This design was run with modified .lib files in place of the original ASAP7 PDK's. Gate delays, capacitances and power were changed (see the excerpt below), so these are not the results of the original ASAP7. The PDK's .lef, .gds and wire RC files are unchanged.

===== src/rtl/xbar_slave_arbiter.sv =====
// Per-slave round-robin arbiter: picks one requesting master, holds the grant
// for a whole session until the slave mux reports completion, with a watchdog.
module xbar_slave_arbiter #(
  parameter int QTY_OF_DEVICES = 4,
  parameter int TIMEOUT_CYCLES = 256,
  parameter int CNT_WIDTH      = 16,
  localparam int IDW           = $clog2(QTY_OF_DEVICES)
) (
  input  logic                      clk,
  input  logic                      rst_n,
  input  logic [QTY_OF_DEVICES-1:0] req_vec,
  input  logic                      session_is_finished,
  input  logic                      err_clr,
  output logic [QTY_OF_DEVICES-1:0] granted_master,
  output logic [IDW-1:0]            grant_id,
  output logic                      busy,
  output logic                      timeout_err
);

  localparam logic [IDW:0]   QTY_W    = (IDW+1)'(QTY_OF_DEVICES);
  localparam logic [IDW-1:0] LAST_IDX = IDW'(QTY_OF_DEVICES - 1);

  typedef enum logic {IDLE, GRANTED} state_t;

  state_t                    state_reg;
  logic [QTY_OF_DEVICES-1:0] grant_reg;
  logic [IDW-1:0]            grant_id_reg;
  logic [IDW-1:0]            ptr_reg;
  logic                      busy_reg;
  logic                      timeout_err_reg;
  logic [CNT_WIDTH-1:0]      counter_reg;

  logic [IDW-1:0]            cand_idx [QTY_OF_DEVICES];
  logic [QTY_OF_DEVICES-1:0] cand_hit;
  logic [IDW-1:0]            winner;
  logic [QTY_OF_DEVICES-1:0] win_onehot;
  logic [IDW-1:0]            next_ptr;
  logic                      wd_hit;

  // Candidate gi is the master gi positions after the pointer, wrapped.
  for (genvar gi = 0; gi < QTY_OF_DEVICES; gi++) begin : g_cand
    logic [IDW:0] sum;
    assign sum           = {1'b0, ptr_reg} + (IDW+1)'(gi);
    assign cand_idx[gi]  = (sum >= QTY_W) ? IDW'(sum - QTY_W) : sum[IDW-1:0];
    assign cand_hit[gi]  = req_vec[cand_idx[gi]];
    assign win_onehot[gi] = (winner == IDW'(gi));
  end

  // Scan from the farthest candidate so the one nearest the pointer wins.
  always_comb begin
    winner = ptr_reg;
    for (int off = QTY_OF_DEVICES - 1; off >= 0; off--) begin
      if (cand_hit[off]) winner = cand_idx[off];
    end
  end

  assign next_ptr = (grant_id_reg == LAST_IDX) ? '0 : grant_id_reg + 1'b1;

  if (TIMEOUT_CYCLES != 0) begin : g_wd
    assign wd_hit = (counter_reg == CNT_WIDTH'(TIMEOUT_CYCLES - 1));
  end else begin : g_no_wd
    assign wd_hit = 1'b0;
  end

  always_ff @(posedge clk or negedge rst_n) begin
    if (!rst_n) begin
      state_reg       <= IDLE;
      grant_reg       <= '0;
      grant_id_reg    <= '0;
      ptr_reg         <= '0;
      busy_reg        <= 1'b0;
      timeout_err_reg <= 1'b0;
      counter_reg     <= '0;
    end else begin
      if (state_reg == GRANTED && wd_hit && !session_is_finished) begin
        timeout_err_reg <= 1'b1;
      end else if (err_clr) begin
        timeout_err_reg <= 1'b0;
      end

      case (state_reg)
        IDLE: begin
          if (|req_vec) begin
            grant_reg    <= win_onehot;
            grant_id_reg <= winner;
            busy_reg     <= 1'b1;
            counter_reg  <= '0;
            state_reg    <= GRANTED;
          end
        end
        GRANTED: begin
          if (counter_reg != '1) counter_reg <= counter_reg + 1'b1;
          // The grant is never revoked by the watchdog, only by finish.
          if (session_is_finished) begin
            grant_reg <= '0;
            busy_reg  <= 1'b0;
            ptr_reg   <= next_ptr;
            state_reg <= IDLE;
          end
        end
        default: state_reg <= IDLE;
      endcase
    end
  end

  assign granted_master = grant_reg & ~{QTY_OF_DEVICES{session_is_finished}};
  assign grant_id       = grant_id_reg;
  assign busy           = busy_reg;
  assign timeout_err    = timeout_err_reg;

endmodule

===== config.mk =====
export PLATFORM = asap7
export DESIGN_NAME = xbar_slave_arbiter
export DESIGN_NICKNAME = d
export VERILOG_FILES = /design/src/rtl/xbar_slave_arbiter.sv
export SDC_FILE = /design/constraint.sdc
export NUM_CORES = 1
export LEC_CHECK = 0
export BC_NLDM_LIB_FILES = /design/modified/asap7sc7p5t_AO_RVT_FF_nldm_211120.lib /design/modified/asap7sc7p5t_INVBUF_RVT_FF_nldm_220122.lib /design/modified/asap7sc7p5t_OA_RVT_FF_nldm_211120.lib /design/modified/asap7sc7p5t_SIMPLE_RVT_FF_nldm_211120.lib /design/modified/asap7sc7p5t_SEQ_RVT_FF_nldm_220123.lib
export BUFFER_PORTS_ARGS = -buffer_cell BUFx4_ASAP7_75t_R
export CAP_MARGIN = 25
export CORE_MARGIN = 1
export CORE_UTILIZATION = 40
export CORNER = BC
export CTS_BUF_LIST = BUFx16f_ASAP7_75t_R
export CTS_CLUSTER_SIZE = 16
export DETAILED_ROUTE_END_ITERATION = 8
export GPL_ROUTABILITY_DRIVEN = 0
export PLACE_DENSITY = 0.57
export RECOVER_POWER = 100
export SYNTH_ARGS = -nofsm -noshare
export SYNTH_HDL_FRONTEND = slang
export SYNTH_SLANG_ARGS = --single-unit

===== constraint.sdc =====
# times in ps, capacitances in fF
create_clock -name clk -period 335 [get_ports clk]
set_input_delay 33.5 -clock clk [delete_from_list [all_inputs] [get_ports clk]]
set_output_delay 33.5 -clock clk [all_outputs]
set_load 3 [all_outputs]

===== asap7_excerpts/config.mk =====
# From asap7/config.mk (excerpt)
# The design's config.mk overrides what is set with ?=.
export DONT_USE_CELLS          = *x1p*_ASAP7* *xp*_ASAP7*
export DONT_USE_CELLS          += SDF* ICG*
export MIN_ROUTING_LAYER       ?= M2
export MIN_CLK_ROUTING_LAYER   ?= M4
export MAX_ROUTING_LAYER       ?= M7

===== asap7_excerpts/tech.lef =====
# From asap7/lef/asap7_tech_1x_201209.lef (excerpt)
LAYER M2
  TYPE ROUTING ;
  DIRECTION HORIZONTAL ;
  WIDTH 0.018 ;
  PITCH 0.045 0.036 ;
END M2
LAYER M3
  TYPE ROUTING ;
  DIRECTION VERTICAL ;
  PITCH 0.036 ;
  WIDTH 0.018 ;
END M3
LAYER M4
  TYPE ROUTING ;
  DIRECTION HORIZONTAL ;
  PITCH 0.048 ;
  WIDTH 0.024 ;
END M4
LAYER M5
  TYPE ROUTING ;
  DIRECTION VERTICAL ;
  PITCH 0.048 ;
  WIDTH 0.024 ;
END M5
LAYER M6
  TYPE ROUTING ;
  DIRECTION HORIZONTAL ;
  PITCH 0.064 ;
  WIDTH 0.032 ;
END M6
LAYER M7
  TYPE ROUTING ;
  DIRECTION VERTICAL ;
  PITCH 0.064 ;
  WIDTH 0.032 ;
  TYPE ROUTING ;
  DIRECTION VERTICAL ;
END M7
# From asap7/lef/asap7sc7p5t_28_R_1x_220121a.lef (excerpt)
SITE asap7sc7p5t
  CLASS CORE ;
  SIZE 0.054 BY 0.270 ;
END asap7sc7p5t

===== asap7_excerpts/setRC.tcl =====
# From asap7/setRC.tcl (excerpt)
# Resistance in kohm and capacitance in fF, per um of wire. Final timing uses extracted values instead.
set_layer_rc -layer M2 -resistance 4.62311E-02 -capacitance 1.84542E-01
set_layer_rc -layer M3 -resistance 3.63251E-02 -capacitance 1.53955E-01
set_layer_rc -layer M4 -resistance 2.03083E-02 -capacitance 1.89434E-01
set_layer_rc -layer M5 -resistance 1.93005E-02 -capacitance 1.71593E-01
set_layer_rc -layer M6 -resistance 1.18619E-02 -capacitance 1.76146E-01
set_layer_rc -layer M7 -resistance 1.25311E-02 -capacitance 1.47030E-01
set_wire_rc -signal -resistance 3.23151E-02 -capacitance 1.73323E-01
set_wire_rc -clock -resistance 5.13971E-02 -capacitance 1.44549E-01

===== asap7_excerpts/modified/cells.lib =====
/* modified .lib: these are not the original PDK's values */
/* Excerpt of the modified library that the flow read. It holds, for a selection of cell families,
   the type with the most instances after synthesis of run 1. It also covers part of the worst setup
   path after synthesis of run 1. Some of that path's arcs have their delay table, with only the
   index points near the path's slews and loads. The other tables are samples, cut to their first
   index points. Units and nominal conditions, the same in each file, are given once. Other cells,
   attributes and tables are omitted. */
/* /design/modified/asap7sc7p5t_AO_RVT_FF_nldm_211120.lib (modified) */
library (asap7sc7p5t_AO_RVT_FF_nldm_211120) {
  delay_model : table_lookup;
  capacitive_load_unit (1,ff);
  leakage_power_unit : "1pW";
  time_unit : "1ps";
  voltage_unit : "1V";
  nom_voltage : 0.77;
  lu_table_template (delay_template_7x7_x1) {
    variable_1 : input_net_transition;
    variable_2 : total_output_net_capacitance;
  }
  cell (AO21x1_ASAP7_75t_R) {
    area : 0.08748;
    leakage_power () {
      value : 127.944;
    }
    pin (Y) {
      direction : output;
      function : "(A1 * A2) + (B)";
      max_capacitance : 46.08;
      timing () {
        related_pin : "A1";
        timing_sense : positive_unate;
        timing_type : combinational;
        cell_rise (delay_template_7x7_x1) {
          index_1 ("5, 10, 20");
          index_2 ("0.72, 1.44");
          values ( \
            "13.413, 15.8874", \
            "14.3681, 16.8465", \
            "15.9493, 18.4731" \
          );
        }
      }
    }
    pin (A1) {
      direction : input;
      capacitance : 0.651008;
      rise_capacitance : 0.651008;
      fall_capacitance : 0.642177;
    }
    pin (A2) {
      direction : input;
      capacitance : 0.665882;
      rise_capacitance : 0.665882;
      fall_capacitance : 0.665701;
    }
    pin (B) {
      direction : input;
      capacitance : 0.666186;
      rise_capacitance : 0.658159;
      fall_capacitance : 0.666186;
    }
  }
}
/* /design/modified/asap7sc7p5t_INVBUF_RVT_FF_nldm_220122.lib (modified) */
library (asap7sc7p5t_INVBUF_RVT_FF_nldm_211120) {
  lu_table_template (delay_template_7x7_x1) {
    variable_1 : input_net_transition;
    variable_2 : total_output_net_capacitance;
  }
  cell (BUFx3_ASAP7_75t_R) {
    area : 0.08748;
    leakage_power () {
      value : 194.393;
    }
    pin (Y) {
      direction : output;
      function : "A";
      max_capacitance : 92.16;
      timing () {
        related_pin : "A";
        timing_sense : positive_unate;
        timing_type : combinational;
        cell_rise (delay_template_7x7_x1) {
          index_1 ("5, 10, 20");
          index_2 ("1.44, 2.88");
          values ( \
            "18.0946, 20.7023", \
            "20.4794, 23.0531", \
            "24.6878, 27.2922" \
          );
        }
      }
    }
    pin (A) {
      direction : input;
      capacitance : 0.762864;
      rise_capacitance : 0.762703;
      fall_capacitance : 0.762864;
    }
  }
  cell (INVx1_ASAP7_75t_R) {
    area : 0.04374;
    leakage_power () {
      value : 54.7952;
    }
    pin (Y) {
      direction : output;
      function : "!A";
      max_capacitance : 46.08;
      timing () {
        related_pin : "A";
        timing_sense : negative_unate;
        timing_type : combinational;
        cell_rise (delay_template_7x7_x1) {
          index_1 ("5, 10, 20");
          index_2 ("0.72, 1.44, 2.88");
          values ( \
            "5.14806, 7.10554, 10.9386", \
            "6.61307, 8.77241, 12.5882", \
            "8.68634, 11.5546, 16.0743" \
          );
        }
      }
    }
    pin (A) {
      direction : input;
      capacitance : 0.847808;
      rise_capacitance : 0.847761;
      fall_capacitance : 0.847808;
    }
  }
}
/* /design/modified/asap7sc7p5t_OA_RVT_FF_nldm_211120.lib (modified) */
library (asap7sc7p5t_OA_RVT_FF_nldm_211120) {
  lu_table_template (delay_template_7x7_x1) {
    variable_1 : input_net_transition;
    variable_2 : total_output_net_capacitance;
  }
  cell (OA21x2_ASAP7_75t_R) {
    area : 0.10206;
    leakage_power () {
      value : 277.04;
    }
    pin (Y) {
      direction : output;
      function : "(A1 * B) + (A2 * B)";
      max_capacitance : 92.16;
      timing () {
        related_pin : "A1";
        timing_sense : positive_unate;
        timing_type : combinational;
        cell_rise (delay_template_7x7_x1) {
          index_1 ("5, 10, 20");
          index_2 ("1.44, 2.88, 5.76");
          values ( \
            "17.3581, 20.1666, 24.9774", \
            "18.9801, 21.7892, 26.5962", \
            "22.0898, 24.87, 29.6672" \
          );
        }
      }
    }
    pin (A1) {
      direction : input;
      capacitance : 0.791497;
      rise_capacitance : 0.780954;
      fall_capacitance : 0.791497;
    }
    pin (A2) {
      direction : input;
      capacitance : 0.830067;
      rise_capacitance : 0.830067;
      fall_capacitance : 0.829979;
    }
    pin (B) {
      direction : input;
      capacitance : 0.814491;
      rise_capacitance : 0.814491;
      fall_capacitance : 0.805443;
    }
  }
}
/* /design/modified/asap7sc7p5t_SIMPLE_RVT_FF_nldm_211120.lib (modified) */
library (asap7sc7p5t_SIMPLE_RVT_FF_nldm_250407) {
  lu_table_template (delay_template_7x7) {
    variable_1 : input_net_transition;
    variable_2 : total_output_net_capacitance;
  }
  power_lut_template (power_template_7x7) {
    variable_1 : input_transition_time;
    variable_2 : total_output_net_capacitance;
  }
  cell (AND3x1_ASAP7_75t_R) {
    area : 0.08748;
    cell_leakage_power : 133.478;
    leakage_power () {
      value : 133.478;
    }
    pin (Y) {
      direction : output;
      function : "(A * B * C)";
      max_capacitance : 46.08;
    }
    pin (A) {
      direction : input;
      capacitance : 0.561857;
      rise_capacitance : 0.561083;
      fall_capacitance : 0.561857;
    }
    pin (B) {
      direction : input;
      capacitance : 0.526704;
      rise_capacitance : 0.526704;
      fall_capacitance : 0.517097;
    }
    pin (C) {
      direction : input;
      capacitance : 0.555059;
      rise_capacitance : 0.555059;
      fall_capacitance : 0.544791;
    }
  }
  cell (AND3x2_ASAP7_75t_R) {
    area : 0.10206;
    pin (Y) {
      direction : output;
      function : "(A * B * C)";
      max_capacitance : 92.16;
      timing () {
        related_pin : "C";
        timing_sense : positive_unate;
        timing_type : combinational;
        cell_rise (delay_template_7x7) {
          index_1 ("10, 20, 40");
          index_2 ("1.44, 2.88, 5.76");
          values ( \
            "21.3409, 24.2391, 29.0521", \
            "22.6058, 25.5054, 30.3102", \
            "24.5979, 27.5536, 32.4428" \
          );
        }
      }
    }
    pin (A) {
      direction : input;
      capacitance : 0.562548;
      rise_capacitance : 0.561808;
      fall_capacitance : 0.562548;
    }
    pin (B) {
      direction : input;
      capacitance : 0.526608;
      rise_capacitance : 0.526608;
      fall_capacitance : 0.517161;
    }
    pin (C) {
      direction : input;
      capacitance : 0.555145;
      rise_capacitance : 0.555145;
      fall_capacitance : 0.544961;
    }
  }
  cell (NAND2x1_ASAP7_75t_R) {
    area : 0.08748;
    pin (Y) {
      direction : output;
      function : "(!A) + (!B)";
      max_capacitance : 46.08;
      timing () {
        related_pin : "B";
        timing_sense : negative_unate;
        timing_type : combinational;
        cell_rise (delay_template_7x7) {
          index_1 ("10, 20, 40");
          index_2 ("0.72, 1.44");
          values ( \
            "13.2666, 16.8579", \
            "17.0785, 21.828", \
            "22.6605, 28.883" \
          );
        }
      }
    }
    pin (A) {
      direction : input;
      capacitance : 1.38109;
      rise_capacitance : 1.38109;
      fall_capacitance : 1.338;
    }
    pin (B) {
      direction : input;
      capacitance : 1.3831;
      rise_capacitance : 1.38104;
      fall_capacitance : 1.3831;
    }
  }
  cell (NAND2x2_ASAP7_75t_R) {
    area : 0.1458;
    cell_leakage_power : 300.857;
    leakage_power () {
      value : 300.857;
    }
    pin (Y) {
      direction : output;
      function : "(!A) + (!B)";
      max_capacitance : 92.16;
    }
    pin (A) {
      direction : input;
      capacitance : 2.68684;
      rise_capacitance : 2.68684;
      fall_capacitance : 2.60632;
    }
    pin (B) {
      direction : input;
      capacitance : 2.84385;
      rise_capacitance : 2.83898;
      fall_capacitance : 2.84385;
    }
  }
  cell (NOR2x1_ASAP7_75t_R) {
    area : 0.08748;
    cell_leakage_power : 119.728;
    leakage_power () {
      value : 119.728;
    }
    pin (Y) {
      direction : output;
      function : "(!A * !B)";
      max_capacitance : 46.08;
      timing () {
        related_pin : "A";
        timing_sense : negative_unate;
        timing_type : combinational;
        cell_rise (delay_template_7x7) {
          index_1 ("5, 10");
          index_2 ("0.72, 1.44");
          values ( \
            "7.34494, 9.38989", \
            "8.66425, 10.7745" \
          );
        }
      }
      internal_power () {
        related_pin : "B";
        rise_power (power_template_7x7) {
          index_1 ("5, 10");
          index_2 ("0.72, 1.44, 2.88");
          values ( \
            "0.512844, 0.524696, 0.534228", \
            "0.499667, 0.509495, 0.522448" \
          );
        }
      }
    }
    pin (A) {
      direction : input;
      capacitance : 0.958707;
      rise_capacitance : 0.92642;
      fall_capacitance : 0.958707;
    }
    pin (B) {
      direction : input;
      capacitance : 0.971687;
      rise_capacitance : 0.971687;
      fall_capacitance : 0.969962;
    }
  }
  cell (OR3x1_ASAP7_75t_R) {
    area : 0.08748;
    cell_leakage_power : 96.8329;
    leakage_power () {
      value : 96.8329;
    }
    pin (Y) {
      direction : output;
      function : "(A) + (B) + (C)";
      max_capacitance : 46.08;
      timing () {
        related_pin : "A";
        timing_sense : positive_unate;
        timing_type : combinational;
        cell_fall (delay_template_7x7) {
          index_1 ("20, 40");
          index_2 ("1.44, 2.88, 5.76");
          values ( \
            "25.1243, 29.4693, 37.0106", \
            "29.7559, 34.2128, 41.9069" \
          );
        }
      }
      timing () {
        related_pin : "B";
        timing_sense : positive_unate;
        timing_type : combinational;
        cell_fall (delay_template_7x7) {
          index_1 ("10, 20");
          index_2 ("0.72, 1.44, 2.88, 5.76");
          values ( \
            "20.6803, 23.2893, 27.6274, 35.1717", \
            "22.9243, 25.5311, 29.8786, 37.423" \
          );
        }
      }
      internal_power () {
        related_pin : "C";
        rise_power (power_template_7x7) {
          index_1 ("5, 10");
          index_2 ("0.72, 1.44, 2.88");
          values ( \
            "0.265143, 0.27382, 0.280941", \
            "0.258542, 0.265442, 0.273614" \
          );
        }
      }
    }
    pin (A) {
      direction : input;
      capacitance : 0.692917;
      rise_capacitance : 0.692917;
      fall_capacitance : 0.691615;
    }
    pin (B) {
      direction : input;
      capacitance : 0.649978;
      rise_capacitance : 0.637548;
      fall_capacitance : 0.649978;
    }
    pin (C) {
      direction : input;
      capacitance : 0.685044;
      rise_capacitance : 0.671153;
      fall_capacitance : 0.685044;
    }
  }
  cell (TIEHIx1_ASAP7_75t_R) {
    area : 0.04374;
    cell_leakage_power : 1.90266;
    leakage_power () {
      value : 1.90266;
    }
    pin (H) {
      direction : output;
      function : "1";
    }
  }
  cell (XNOR2x2_ASAP7_75t_R) {
    area : 0.16038;
    cell_leakage_power : 203.762;
    leakage_power () {
      value : 203.762;
    }
    pin (Y) {
      direction : output;
      function : "(A * B) + (!A * !B)";
      max_capacitance : 92.16;
      timing () {
        related_pin : "A";
        timing_sense : non_unate;
        timing_type : combinational;
        cell_rise (delay_template_7x7) {
          index_1 ("5, 10");
          index_2 ("1.44, 2.88");
          values ( \
            "32.3471, 35.8842", \
            "34.1495, 37.6951" \
          );
        }
      }
    }
    pin (A) {
      direction : input;
      capacitance : 0.974016;
      rise_capacitance : 0.968247;
      fall_capacitance : 0.974016;
    }
    pin (B) {
      direction : input;
      capacitance : 0.912906;
      rise_capacitance : 0.912906;
      fall_capacitance : 0.826395;
    }
  }
}
/* /design/modified/asap7sc7p5t_SEQ_RVT_FF_nldm_220123.lib (modified) */
library (asap7sc7p5t_SEQ_RVT_FF_nldm_220123) {
  lu_table_template (delay_template_7x7) {
    variable_1 : input_net_transition;
    variable_2 : total_output_net_capacitance;
  }
  power_lut_template (passive_power_template_7x1) {
    variable_1 : input_transition_time;
  }
  cell (DFFASRHQNx1_ASAP7_75t_R) {
    area : 0.37908;
    leakage_power () {
      value : 474.771;
    }
    pin (QN) {
      direction : output;
      function : "IQN";
      max_capacitance : 46.08;
      timing () {
        related_pin : "CLK";
        timing_sense : non_unate;
        timing_type : rising_edge;
        cell_fall (delay_template_7x7) {
          index_1 ("5, 10");
          index_2 ("1.44, 2.88, 5.76, 11.52");
          values ( \
            "67.1316, 77.616, 93.6072, 119.397", \
            "69.6833, 80.1689, 96.1553, 121.944" \
          );
        }
      }
    }
    pin (CLK) {
      direction : input;
      capacitance : 0.644035;
      rise_capacitance : 0.644035;
      fall_capacitance : 0.643786;
      internal_power () {
        when : "(!D * !RESETN * !SETN * !QN)";
        rise_power (passive_power_template_7x1) {
          index_1 ("5, 10, 20");
          values ( \
            "0.36126, 0.356033, 0.35097" \
          );
        }
      }
    }
    pin (D) {
      direction : input;
      capacitance : 0.797989;
      rise_capacitance : 0.797989;
      fall_capacitance : 0.794254;
    }
    pin (RESETN) {
      direction : input;
      capacitance : 1.02772;
      rise_capacitance : 1.02772;
      fall_capacitance : 1.02439;
    }
    pin (SETN) {
      direction : input;
      capacitance : 1.49051;
      rise_capacitance : 1.4875;
      fall_capacitance : 1.49051;
    }
    ff (IQN,IQNN) {
      clear : "!SETN";
      clocked_on : "CLK";
      next_state : "!D";
      preset : "!RESETN";
    }
  }
}

Results with the modified .lib:
; ---- Word level (Yosys, flattened, before mapping)
; Cells that the tools add are included.
[totals]
register_bits = 27
input_bits = 8
wordCells = 77
[classes]
n_addsub = 9
magnitude_cmp = 8
eq_ne = 9
n_mux = 31
bitwise_logic = 3
n_reduce_logical = 10
[ops]
columns = operator, count
row1 = 16-bit two-way mux, 2
row2 = 16-bit one-hot mux with 2 select lines, 1
row3 = 2-bit two-way mux, 9
row4 = 16-bit by 1-bit adder with 16-bit output (second input constant), 1
row5 = 16-bit by 8-bit == test with 1-bit output (second input constant), 1
row6 = 16-bit inequality test (second input constant), 1
row7 = 2-bit by 3-bit < comparator with 1-bit output (second input constant), 4
row8 = 1-bit two-way mux, 10
row9 = 3-bit greater-or-equal comparator (second input constant), 3
row10 = 1-bit binary-select mux with 2-bit select, 4
row11 = 4-bit two-way mux, 2
row12 = 4-bit one-hot mux with 2 select lines, 1
row13 = 2-bit AND reduction, 4
row14 = 2-bit by 1-bit subtractor with 2-bit output (second input constant), 4
row15 = 2-bit by 2-bit adder with 3-bit output (second input constant), 2
row16 = 2-bit == test (second input constant), 3
row17 = 4-bit bitwise AND, 1
row18 = 2-bit inequality test (second input constant), 2
row19 = 4-bit NOT, 1
row20 = 1-bit one-hot mux with 2 select lines, 2
row21 = 4-bit OR reduction, 1
row22 = 2-bit by 1-bit adder with 3-bit output (second input constant), 1
row23 = 2-bit by 3-bit greater-or-equal comparator with 1-bit output (second input constant), 1
row24 = 2-bit by 1-bit adder with 2-bit output (second input constant), 1
row25 = other kinds (7), 8

; ---- Longest topological paths before layout
; Gate-level depths: netlist of run 1.
[logic_depth]
word_depth = 12
ltp_mapped = 6

; ---- Least setup slack after synthesis of run 1
; No wires, ideal clock.
[synth_timing]
path_kind = flip-flop to flip-flop
start = register counter_reg[0]
end = register counter_reg[14]
arrival_time_ps = 228.1
required_time_ps = 310.3
path_slack_ps = 82.2
path_stages_with_launch = 6
path_buffers = 0
period_less_slack_ps = 252.8
path_cell_list = DFFASRHQNx1 -> OR4x2 -> OR3x1 -> OR3x1 -> NAND2x1 -> AND3x2
[synth_between]
elab_chain_len = 3
elab_cells_between_ends = 6
[synth_lines]
columns = item, line_no
row1 = from (decl), 31  ; logic [CNT_WIDTH-1:0] counter_reg;
row2 = from (signal assigned), 92  ; if (counter_reg != '1) counter_reg <= counter_reg + 1'b1;
row3 = 16-bit by 1-bit adder with 16-bit output or 16-bit inequality test (tied branches), 92
row4 = 16-bit two-way mux or 2-bit by 1-bit inequality test with 1-bit output (tied branches), --
row5 = 16-bit one-hot mux with 2 select lines or 2-bit AND reduction (tied branches), --
; Parallel ways exist; a longest one is shown, timed or not. The select of a mux whose other input is x is not followed.
; A chain may end at the register's enable or synchronous reset.

; ---- Final worst setup path of run 1
[layout_timing]
start = register state_reg
end = register grant_reg[3]
[layout_between]
elab_chain_len = 3
elab_cells_between_ends = 5
[layout_lines]
columns = item, line_no
row1 = from (decl), 25  ; state_t state_reg;
row2 = from (signal assigned), 67  ; state_reg <= IDLE;
row3 = from (signal assigned), 88  ; state_reg <= GRANTED;
row4 = from (signal assigned), 98  ; state_reg <= IDLE;
row5 = 1-bit NOT (no source line), --
row6 = 2-bit inequality test (no source line), --
row7 = 2-bit AND reduction (no source line), --
row8 = to (signal assigned), 84  ; grant_reg <= win_onehot;
row9 = to (decl), 26  ; logic [QTY_OF_DEVICES-1:0] grant_reg;
; Parallel ways exist; a longest one is shown, timed or not.

; ---- The excerpt's cells in the synthesized netlist of run 1
[synth_cell_usage]
columns = cell, count, total_area_um2
row1 = DFFASRHQNx1, 27, 10.235
row2 = INVx1, 23, 1.006
row3 = OR3x1, 16, 1.400
row4 = NOR2x1, 14, 1.225
row5 = AND3x1, 10, 0.875
row6 = AO21x1, 8, 0.700
row7 = OA21x2, 6, 0.612
row8 = NAND2x2, 4, 0.583
row9 = NAND2x1, 4, 0.350
row10 = BUFx3, 2, 0.175
row11 = XNOR2x2, 1, 0.160
row12 = AND3x2, 1, 0.102
row13 = TIEHIx1, 1, 0.044
row14 = types not in the excerpt (23), 47, 6.036
row15 = total, 164, 23.503

; ---- Slew, load and delay along the worst setup path after synthesis of run 1
; No wires, ideal clock.
[synth_path_start]
path_kind = flip-flop to flip-flop
launch_clock_arrival_ps = 0.0
[synth_path_arcs]
columns = cell, pins, edges, in_slew_ps, fanout, output_load_fF, arc_delay_ps
row1 = DFFASRHQNx1, CLK -> QN, rise -> fall, 0.0, 6, 4.26, 82.7
row2 = OR4x2, A -> Y, fall -> fall, 55.4, 6, 6.35, 51.0
row3 = OR3x1, A -> Y, fall -> fall, 25.9, 3, 2.73, 30.4
row4 = OR3x1, B -> Y, fall -> fall, 18.9, 2, 2.07, 27.2
row5 = NAND2x1, B -> Y, fall -> rise, 15.5, 1, 0.56, 14.4
row6 = AND3x2, C -> Y, rise -> rise, 30.7, 1, 0.80, 22.4
[synth_path_end]
arrival_time_ps = 228.1
required_time_ps = 310.3
path_slack_ps = 82.2

Results with the modified .lib:
==> results of run 1 <==
## area by class of cell
type | instances | area (sq um) | share of cell area
clock buffer | 3 | 0.962 | 0.0340
clock inverter | 1 | 0.0583 | 0.00206
inverter | 25 | 1.14 | 0.0402
multi-input combinational | 107 | 11.4 | 0.402
sequential | 27 | 10.2 | 0.361
tap | 56 | 1.63 | 0.0577
tie | 27 | 1.18 | 0.0417
timing repair buffer | 18 | 1.72 | 0.0608
## timing repair
action / CTS / global route
endpoints found under the hold margin: 28 / 0
setup buffers: 0 / 0
hold buffers: 2 / 0
## worst paths after layout
check / from / endpoint / slack [ps] / cells past startpoint
setup / recovery: state_reg / grant_reg[3] / 58 / 4
hold / removal: err_clr / timeout_err / 16 / 3
setup reg to reg: state_reg / grant_reg[3] / 58 / 4
hold reg to reg: grant_reg[0] / grant_reg[0] / 66 / 1
max in group asynchronous: rst_n / state_reg / 276 / 2
min in group asynchronous: rst_n / counter_reg[5] / 24 / 2
## cells by family (layout without fill, tap and decap cells)
logic type | after synthesis | in the layout | synth area share
buf+inv | 29 | 47 | 0.0701
other cells | 1 | 27 | 0.00186
flops | 27 | 27 | 0.435
simple gates | 66 | 66 | 0.272
compound gates | 39 | 39 | 0.207
xor+xnor | 2 | 2 | 0.0136
## metal layers
| metal | up-vias | GRT usage | share of wire |
|---|---|---|---|
| M1 | 632 | - | - |
| M2 | 953 | 0.145 | 0.41 |
| M3 | 78 | 0.123 | 0.50 |
| M4 | 14 | 0.0168 | 0.068 |
| M5 | 0 | 0.0194 | 0.027 |
| M6 | 0 | 0 | 0 |
| M7 | - | 0 | 0 |
## critical path, cell delays in order (launching register included)
cell and delay [ps]:
DFFASRHQNx1_ASAP7_75t_R 101, NAND2x1_ASAP7_75t_R 88, NAND2x2_ASAP7_75t_R 31, INVx2_ASAP7_75t_R 11, AO32x2_ASAP7_75t_R 25
## power breakdown
| part | switching (mW) | total [mW] | internal, mW |
|---|---|---|---|
| combinational | 0.128 | 0.203 | 0.0753 |
| clock | 0.0537 | 0.105 | 0.0515 |
| sequential | 0.0367 | 0.180 | 0.143 |
## Yosys cell counts (all sizes together)
| library cell | count |
|---|---|
| DFFASRHQN | 27 |
| INV | 25 |
| OR3 | 16 |
| NOR2 | 14 |
| AND3 | 11 |
| AO21 | 8 |
| NAND2 | 8 |
| OR2 | 7 |
| OA21 | 6 |
| AO32 | 4 |
| BUF | 4 |
| OA211 | 4 |
| OAI22 | 4 |
| OR4 | 4 |
| AOI21 | 3 |
| OAI21 | 3 |
| AND4 | 2 |
| AND5 | 2 |
| AO221 | 2 |
| AOI211 | 2 |
| AND2 | 1 |
| AO31 | 1 |
| AOI221 | 1 |
| NOR3 | 1 |
| OA31 | 1 |
| TIEHI | 1 |
| XNOR2 | 1 |
| XOR2 | 1 |
==> impl_metrics.json, run 1 <==
{
  "whs_ps": 15.5,
  "leakagePower_nw": 24.5,
  "largest_reg_flops": 16,
  "antennaDiodeCount": 0,
  "worstSetupStartpointType": "register",
  "rsz0062_at_grt": "no",
  "dr.pass1.iters": 5,
  "post_cts_resized": 0,
  "drive_gt1_frac": 0.250,
  "setup_viol": 0,
  "count_of_final_hold_check_violations": 0,
  "initial_core_util": 0.408,
  "die_outline_area_sq_um": 93.4,
  "ys_types": 36,
  "grt_start_max_net_pins": 28,
  "post_synth.cell_area_avg_sq_um": 0.143,
  "ctsHtreeMaxLevel": 1,
  "min_path_type": "input pin to register",
  "slew_headroom": 0.477,
  "power.density_cell_area_mw_per_mm2": 17200,
  "detail_route.wl_per_cell_um": 1.67,
  "worst_setup_path_end_kind": "register",
  "place_inst": 258,
  "m4RoutedLength_um": 30,
  "timing.fmax_mhz": 3610,
  "most_frequent_cells_in_the_layout": "DFFASRHQNx1_ASAP7_75t_R (27), TIEHIx1_ASAP7_75t_R (27), INVx1_ASAP7_75t_R (23)",
  "crit_arrival_ps": 306,
  "cp.required_ps": 364,
  "drt_iter0_markers": 82,
  "skew_ps": 3.07,
  "fillerInstances": 316,
  "height_of_the_chip_um": 9.67,
  "setup_slack_ps": 57.7,
  "core.rowCount": 28,
  "yosys_warnings": 1,
  "grt_first_pass_wirelength_um": 714,
  "final_non_filler_cell_area_sq_um": 28.3,
  "finalCriticalPeriod_ps": 277,
  "cts.root.buffer_cell": "BUFx16f_ASAP7_75t_R",
  "final.setup.tns_ps": 0,
  "worst_skew_pair.late_latency_ps": 49,
  "die_w_um": 9.67,
  "grt_pass1_vias": 1561,
  "portBuffers": 15,
  "totalPowerFinal_mw": 0.488,
  "syn2layout_area_growth_pct": 20.5,
  "netlist.top_cell.by_area": "DFFASRHQNx1_ASAP7_75t_R",
  "clkSlewWorstSetupHoldPaths_ps": 16,
  "synth_top_area_frac": 0.435,
  "final_nets": 217,
  "cts.sinks": 27,
  "grtUsageTotal": 0.0622,
  "vdd.ir_drop.worst_mv": 3.75,
  "placed_cell_areas_sq_um": 27.4,
  "status": "finished clean",
  "dpl.hpwl_um": 314,
  "wl_m3_um": 219,
  "netlist_top_cells_area": "DFFASRHQNx1_ASAP7_75t_R (44%), OR3x1_ASAP7_75t_R (6.0%), NOR2x1_ASAP7_75t_R (5.2%), INVx1_ASAP7_75t_R (4.3%), AND3x1_ASAP7_75t_R (3.7%)",
  "cts_max_path_buffers": 2,
  "netlist_area_sq_um": 23.5,
  "detail_route.wirelength.m2_um": 180,
  "syn_inst": 164,
  "worst_pin_slew_ps": 167,
  "timing.critical_path.fanout_max": 7,
  "grt_overflow_total": 0,
  "number_of_synthesized_register_bits": 27,
  "synth.yosys.seq_area_share": 0.435,
  "tritoncts.num_buffers": 3,
  "boundaryPins": 16,
  "cap_violations": 0,
  "dp_worst_setup_slack_ps": 71.2,
  "core_sq_um": 57.6,
  "totalWireLength_um": 442,
  "viasPerCell": 6.35,
  "drc": 0,
  "final_cell_count_without_fillers": 264,
  "final_antenna_net_count": 0,
  "layout.core_utilization": 0.492,
  "tritoncts": "done",
  "report.final.slew_viol_count": 0,
  "num_vias": 1677,
  "min_period_over_period": 0.828,
  "setup.worst_path.class": "register to register"
}
No activity file was read; power rests on OpenSTA's default activity.
==> run 2, diff against run 1 <==
--- a/config.mk
+++ b/config.mk
@@ -15,7 +15,7 @@
 export CTS_CLUSTER_SIZE = 16
 export DETAILED_ROUTE_END_ITERATION = 8
 export GPL_ROUTABILITY_DRIVEN = 0
-export PLACE_DENSITY = 0.57
+export PLACE_DENSITY = 0.59
 export RECOVER_POWER = 100
 export SYNTH_ARGS = -nofsm -noshare
 export SYNTH_HDL_FRONTEND = slang
==> constraint.sdc (replaced) <==
# times in ps, capacitances in fF
create_clock -name clk -period 240 [get_ports clk]
set_input_delay 24 -clock clk [delete_from_list [all_inputs] [get_ports clk]]
set_output_delay 24 -clock clk [all_outputs]
set_load 3 [all_outputs]
Results with the modified .lib:
==> run 2 against run 1 <==
Clock skew rose by 0.62 ps. Worst setup slack worse by 56 ps. Critical path depth is 1 higher. Clock-buffer cell count did not move. Register-to-register slack worse by 56 ps. Core utilization increased by 4.3 points. Fmax up 16%. Largest power group unchanged. Highest routed layer unchanged.
==> impl_metrics.json, run 2 (synthesized netlist as in run 1, its figures left out) <==
{
  "syn2layout_area_growth_pct": 31.0,
  "worst_skew_pair.late_latency_ps": 49,
  "layout.core_utilization": 0.535,
  "core_sq_um": 57.6,
  "final_cell_count_without_fillers": 287,
  "cts.root.buffer_cell": "BUFx16f_ASAP7_75t_R",
  "leakagePower_nw": 29.9,
  "regToRegSetupSlack_ps": 2,
  "wl_m3_um": 234,
  "min_period_over_period": 0.992,
  "report.final.slew_viol_count": 0,
  "rsz0062_at_grt": "no",
  "final_nets": 240,
  "grt_first_pass_wirelength_um": 750,
  "largest_reg_flops": 16,
  "boundaryPins": 16,
  "cap_violations": 0,
  "grt_overflow_total": 0,
  "tritoncts.num_buffers": 3,
  "most_frequent_cells_in_the_layout": "DFFASRHQNx1_ASAP7_75t_R (27), TIEHIx1_ASAP7_75t_R (27), INVx1_ASAP7_75t_R (23)",
  "die_w_um": 9.67,
  "crit_arrival_ps": 265,
  "drive_gt1_frac": 0.355,
  "final_antenna_net_count": 0,
  "skew_ps": 3.69,
  "height_of_the_chip_um": 9.67,
  "finalCriticalPeriod_ps": 238,
  "initial_core_util": 0.408,
  "tritoncts": "done",
  "slew_headroom": 0.491,
  "setup.worst_path.class": "register to register",
  "antennaDiodeCount": 0,
  "vdd.ir_drop.worst_mv": 5.26,
  "ctsHtreeMaxLevel": 1,
  "viasPerCell": 6.11,
  "worstSetupStartpointType": "register",
  "fillerInstances": 273,
  "status": "finished clean",
  "grtUsageTotal": 0.0644,
  "cts.sinks": 27,
  "min_path_type": "input pin to register",
  "cts_max_path_buffers": 2,
  "detail_route.wl_per_cell_um": 1.58,
  "place_inst": 276,
  "core.rowCount": 28,
  "count_of_final_hold_check_violations": 0,
  "timing.fmax_mhz": 4200,
  "whs_ps": 5.39,
  "grt_start_max_net_pins": 28,
  "clkSlewWorstSetupHoldPaths_ps": 18,
  "portBuffers": 15,
  "cp.required_ps": 267,
  "m4RoutedLength_um": 42,
  "drt_iter0_markers": 30,
  "timing.critical_path.fanout_max": 3,
  "setup_viol": 0,
  "top_signal_layer_used": "M5",
  "totalWireLength_um": 453,
  "dr.pass1.iters": 3,
  "worst_pin_slew_ps": 163,
  "dpl.hpwl_um": 345,
  "worst_setup_path_end_kind": "register",
  "detail_route.wirelength.m2_um": 168,
  "die_outline_area_sq_um": 93.4,
  "num_vias": 1753,
  "drc": 0,
  "grt_pass1_vias": 1678,
  "power.density_cell_area_mw_per_mm2": 23900
}
## run 2: layer usage
metal  GRT usage  vias to the layer above
M7             0                        -
M6             0                        0
M5        0.0147                        0
M4        0.0154                       12
M3         0.140                       94
M2         0.141                      969
M1             -                      678
## run 2: layout make-up
cell class                 count  area [sq um]  area share
sequential                    27          10.2       0.332
inverter                      25          1.14      0.0369
clock inverter                 1        0.0583     0.00189
multi-input combinational    107          11.7       0.379
clock buffer                   3         0.962      0.0312
tie                           27          1.18      0.0384
tap                           56          1.63      0.0530
timing repair buffer          41          3.92       0.127
## run 2: report_power, final
group / internal (mW) / switching, mW
Combinational: 0.135 / 0.220
Clock: 0.0718 / 0.0744
Sequential: 0.200 / 0.0332
Total: 0.407 / 0.328
## run 2: stage by stage
| step | setup TNS, ps | instance area, sq um | worst slack, ps | power [mW] |
|---|---|---|---|---|
| after floorplan | -14.5 | 24.7 | -11.9 | 0.506 |
| after global placement | -0.313 | 29.0 | -0.313 | 0.568 |
| after global routing | 0 | 30.8 | 1.31 | 0.759 |
| final | 0 | 30.8 | 1.88 | 0.735 |
| after detailed placement | -3.18 | 29.0 | -3.18 | 0.574 |
| after CTS | 0 | 30.4 | 0.422 | 0.722 |
## run 2: critical path: stages, from the launching register on
cell	delay [ps]
DFFASRHQNx1_ASAP7_75t_R	75
OR4x2_ASAP7_75t_R	43
OR3x1_ASAP7_75t_R	31
OR3x1_ASAP7_75t_R	28
NAND2x1_ASAP7_75t_R	16
AND3x2_ASAP7_75t_R	23
## run 2: path summary, 6_finish.rpt
| path | start | end | cells after the start |
|---|---|---|---|
| setup / recovery | counter_reg[0] | counter_reg[14] | 5 |
| hold / removal | err_clr | timeout_err | 3 |
| setup reg to reg | counter_reg[0] | counter_reg[14] | 5 |
| hold reg to reg | timeout_err | timeout_err | 1 |
| max in group asynchronous | rst_n | grant_reg[2] | 2 |
| min in group asynchronous | rst_n | busy | 2 |
## run 2: repair_timing
item / in CTS / in global routing
gates cloned: 0 / 0
gates resized for setup: 0 / 3
hold buffers: 2 / 0
setup buffers: 2 / 3
endpoints found under the hold margin: 28 / 0
endpoints found under the setup margin: 1 / 4
pin swaps: 0 / 3
==> run 3, diff against run 2 <==
--- a/config.mk
+++ b/config.mk
@@ -6,7 +6,6 @@
 export NUM_CORES = 1
 export LEC_CHECK = 0
 export BC_NLDM_LIB_FILES = /design/modified/asap7sc7p5t_AO_RVT_FF_nldm_211120.lib /design/modified/asap7sc7p5t_INVBUF_RVT_FF_nldm_220122.lib /design/modified/asap7sc7p5t_OA_RVT_FF_nldm_211120.lib /design/modified/asap7sc7p5t_SIMPLE_RVT_FF_nldm_211120.lib /design/modified/asap7sc7p5t_SEQ_RVT_FF_nldm_220123.lib
-export BUFFER_PORTS_ARGS = -buffer_cell BUFx4_ASAP7_75t_R
 export CAP_MARGIN = 25
 export CORE_MARGIN = 1
 export CORE_UTILIZATION = 40
@@ -14,8 +13,9 @@
 export CTS_BUF_LIST = BUFx16f_ASAP7_75t_R
 export CTS_CLUSTER_SIZE = 16
 export DETAILED_ROUTE_END_ITERATION = 8
+export DONT_BUFFER_PORTS = 1
 export GPL_ROUTABILITY_DRIVEN = 0
-export PLACE_DENSITY = 0.59
+export PLACE_DENSITY = 0.57
 export RECOVER_POWER = 100
 export SYNTH_ARGS = -nofsm -noshare
 export SYNTH_HDL_FRONTEND = slang
Results with the modified .lib:
==> run 3 against run 2 <==
The flow now finishes with violations (setup timing). Sequential power barely moved. Fmax fell by 1.2%. Cell area fell by 3.7%. Hold slack got worse by 4.7 ps. Register-to-register slack got worse by 3 ps. Die area did not move. Critical path depth did not move. Cell count fell by 3.1%. Routed wire length fell by 0.44%. Sequential share of layout area rose by 1.3 points. Clock skew fell by 0.90 ps. Power fell by 2.2%. Critical path type unchanged.
==> impl_metrics.json, run 3 (synthesized netlist as in run 1, its figures left out) <==
{
  "status": "finished with violations",
  "failed_checks": "setup timing",
  "grt_overflow_total": 0,
  "detail_route.wirelength.m2_um": 182,
  "skew_ps": 2.79,
  "grtUsageTotal": 0.0639,
  "hold_path.startpoint": "err_clr",
  "cts.root.buffer_cell": "BUFx16f_ASAP7_75t_R",
  "portBuffers": 0,
  "tritoncts": "done",
  "initial_core_util": 0.408,
  "cp.required_ps": 267,
  "grt_start_max_net_pins": 28,
  "timing.critical_path.fanout_max": 3,
  "leakagePower_nw": 28.0,
  "grt_pass1_vias": 1577,
  "top_signal_layer_used": "M5",
  "totalWireLength_um": 451,
  "core_sq_um": 57.6,
  "power.share.clock": 0.202,
  "cts_max_path_buffers": 2,
  "dr.pass1.iters": 3,
  "setup_viol": 1,
  "slew_headroom": 0.485,
  "clkSlewWorstSetupHoldPaths_ps": 16,
  "syn2layout_area_growth_pct": 26.1,
  "num_vias": 1715,
  "min_path_type": "input pin to register",
  "critical_path_origin": "counter_reg[0]",
  "die_w_um": 9.67,
  "detail_route.wl_per_cell_um": 1.62,
  "multi_input_area_sq_um": 11.6,
  "finalCriticalPeriod_ps": 241,
  "seqCellArea_sq_um": 10.2,
  "final_antenna_net_count": 0,
  "worst_setup_path_end_kind": "register",
  "setup.worst_path.class": "register to register",
  "core.rowCount": 28,
  "timing.fmax_mhz": 4150,
  "power.density_cell_area_mw_per_mm2": 24200,
  "p_sw_frac": 0.446,
  "vdd.ir_drop.worst_mv": 5.58,
  "netSwitchingPower_mw": 0.321,
  "cap_violations": 0,
  "portion_of_total_power_attributed_to_combinational_logic": 0.478,
  "viasPerCell": 6.17,
  "m4RoutedLength_um": 39,
  "setup_slack_ps": -1.00,
  "drc": 0,
  "report.final.slew_viol_count": 0,
  "rsz0062_at_grt": "yes",
  "height_of_the_chip_um": 9.67,
  "ctsHtreeMaxLevel": 1,
  "grt_first_pass_wirelength_um": 735,
  "worstReg2RegStart": "counter_reg[0]",
  "worst_pin_slew_ps": 165,
  "min_period_over_period": 1.00,
  "final.setup.tns_ps": -1.00,
  "most_frequent_cells_in_the_layout": "DFFASRHQNx1_ASAP7_75t_R (27), TIEHIx1_ASAP7_75t_R (27), INVx1_ASAP7_75t_R (23)",
  "largest_reg_flops": 16,
  "wl_m3_um": 214,
  "fillerInstances": 304,
  "p_int_mw": 0.398,
  "cts.sinks": 27,
  "die_outline_area_sq_um": 93.4,
  "final_nets": 231,
  "worstSetupStartpointType": "register",
  "crit_arrival_ps": 268,
  "tritoncts.num_buffers": 3,
  "drive_gt1_frac": 0.320,
  "layout.core_utilization": 0.515,
  "boundaryPins": 16,
  "count_of_final_hold_check_violations": 0,
  "seqPwrFrac": 0.320,
  "worst_skew_pair.late_latency_ps": 48,
  "regToRegSetupSlack_ps": -1,
  "post_cts_resized": 0,
  "antennaDiodeCount": 0,
  "drt_iter0_markers": 36,
  "dpl.hpwl_um": 345
}
run 3: changes by cell type in the layout (fill, tap and decap cells not counted):
cell / delta
BUFx2_ASAP7_75t_R: +6
OR3x2_ASAP7_75t_R: -1
AND3x2_ASAP7_75t_R: +1
AO32x2_ASAP7_75t_R: -1
OR3x1_ASAP7_75t_R: +1
AO32x1_ASAP7_75t_R: +1
BUFx4_ASAP7_75t_R: -14
AND3x1_ASAP7_75t_R: -1
BUFx3_ASAP7_75t_R: -1
NAND2x1_ASAP7_75t_R: +1
NAND2x2_ASAP7_75t_R: -1
run 3: layout make-up:
type / instances / share of cell area
Tie cell: 27 / 0.0398
Timing Repair Buffer: 32 / 0.0959
Multi-Input combinational cell: 107 / 0.391
Sequential cell: 27 / 0.345
Clock buffer: 3 / 0.0325
Clock inverter: 1 / 0.00197
Tap cell: 56 / 0.0551
Inverter: 25 / 0.0384
run 3: worst max-delay path: stages (launching register included):
cell and delay [ps]:
DFFASRHQNx1_ASAP7_75t_R 79, OR4x2_ASAP7_75t_R 44, OR3x1_ASAP7_75t_R 31, OR3x1_ASAP7_75t_R 28, NAND2x1_ASAP7_75t_R 15, AND3x2_ASAP7_75t_R 23
run 3: metal layers:
metal	up-vias	track usage
M1	660	-
M2	950	0.147
M3	92	0.127
M4	13	0.0172
M5	0	0.0199
M6	0	0
M7	-	0
run 3: final timing paths:
path	endpoint	cells after the start
max in group asynchronous	counter_reg[10]	2
hold / removal	timeout_err	3
setup / recovery	counter_reg[14]	5
hold reg to reg	grant_reg[0]	1
setup reg to reg	counter_reg[14]	5
min in group asynchronous	counter_reg[0]	2
run 3: timing repair:
action                     CTS  global route
setup endpoints to repair    0             3
setup buffers                0             4
hold endpoints to repair    33             0
hold buffers                 7             0
run 3: per-stage QoR:
stage | power (mW) | area (sq um) | std cells | setup WS [ps] | hold WS (ps)
after floorplan | 0.506 | 24.7 | 190 | -11.9 | -4.06
after global placement | 0.550 | 27.7 | 263 | 5.50 | -3.86
after detailed placement | 0.555 | 27.7 | 263 | 3.56 | -3.90
after CTS | 0.707 | 29.3 | 274 | 0.615 | 0.152
after global routing | 0.741 | 29.6 | 278 | -4.52 | 2.90
final | 0.719 | 29.6 | 278 | -1.00 | 0.661
run 3: power groups by stage:
stage | combinational (mW) | sequential, mW | clock [mW]
floorplan | 0.260 | 0.246 | 0
global placement | 0.314 | 0.237 | 0
detailed placement | 0.317 | 0.238 | 0
CTS | 0.326 | 0.234 | 0.147
global route | 0.359 | 0.232 | 0.150
finish | 0.344 | 0.230 | 0.145
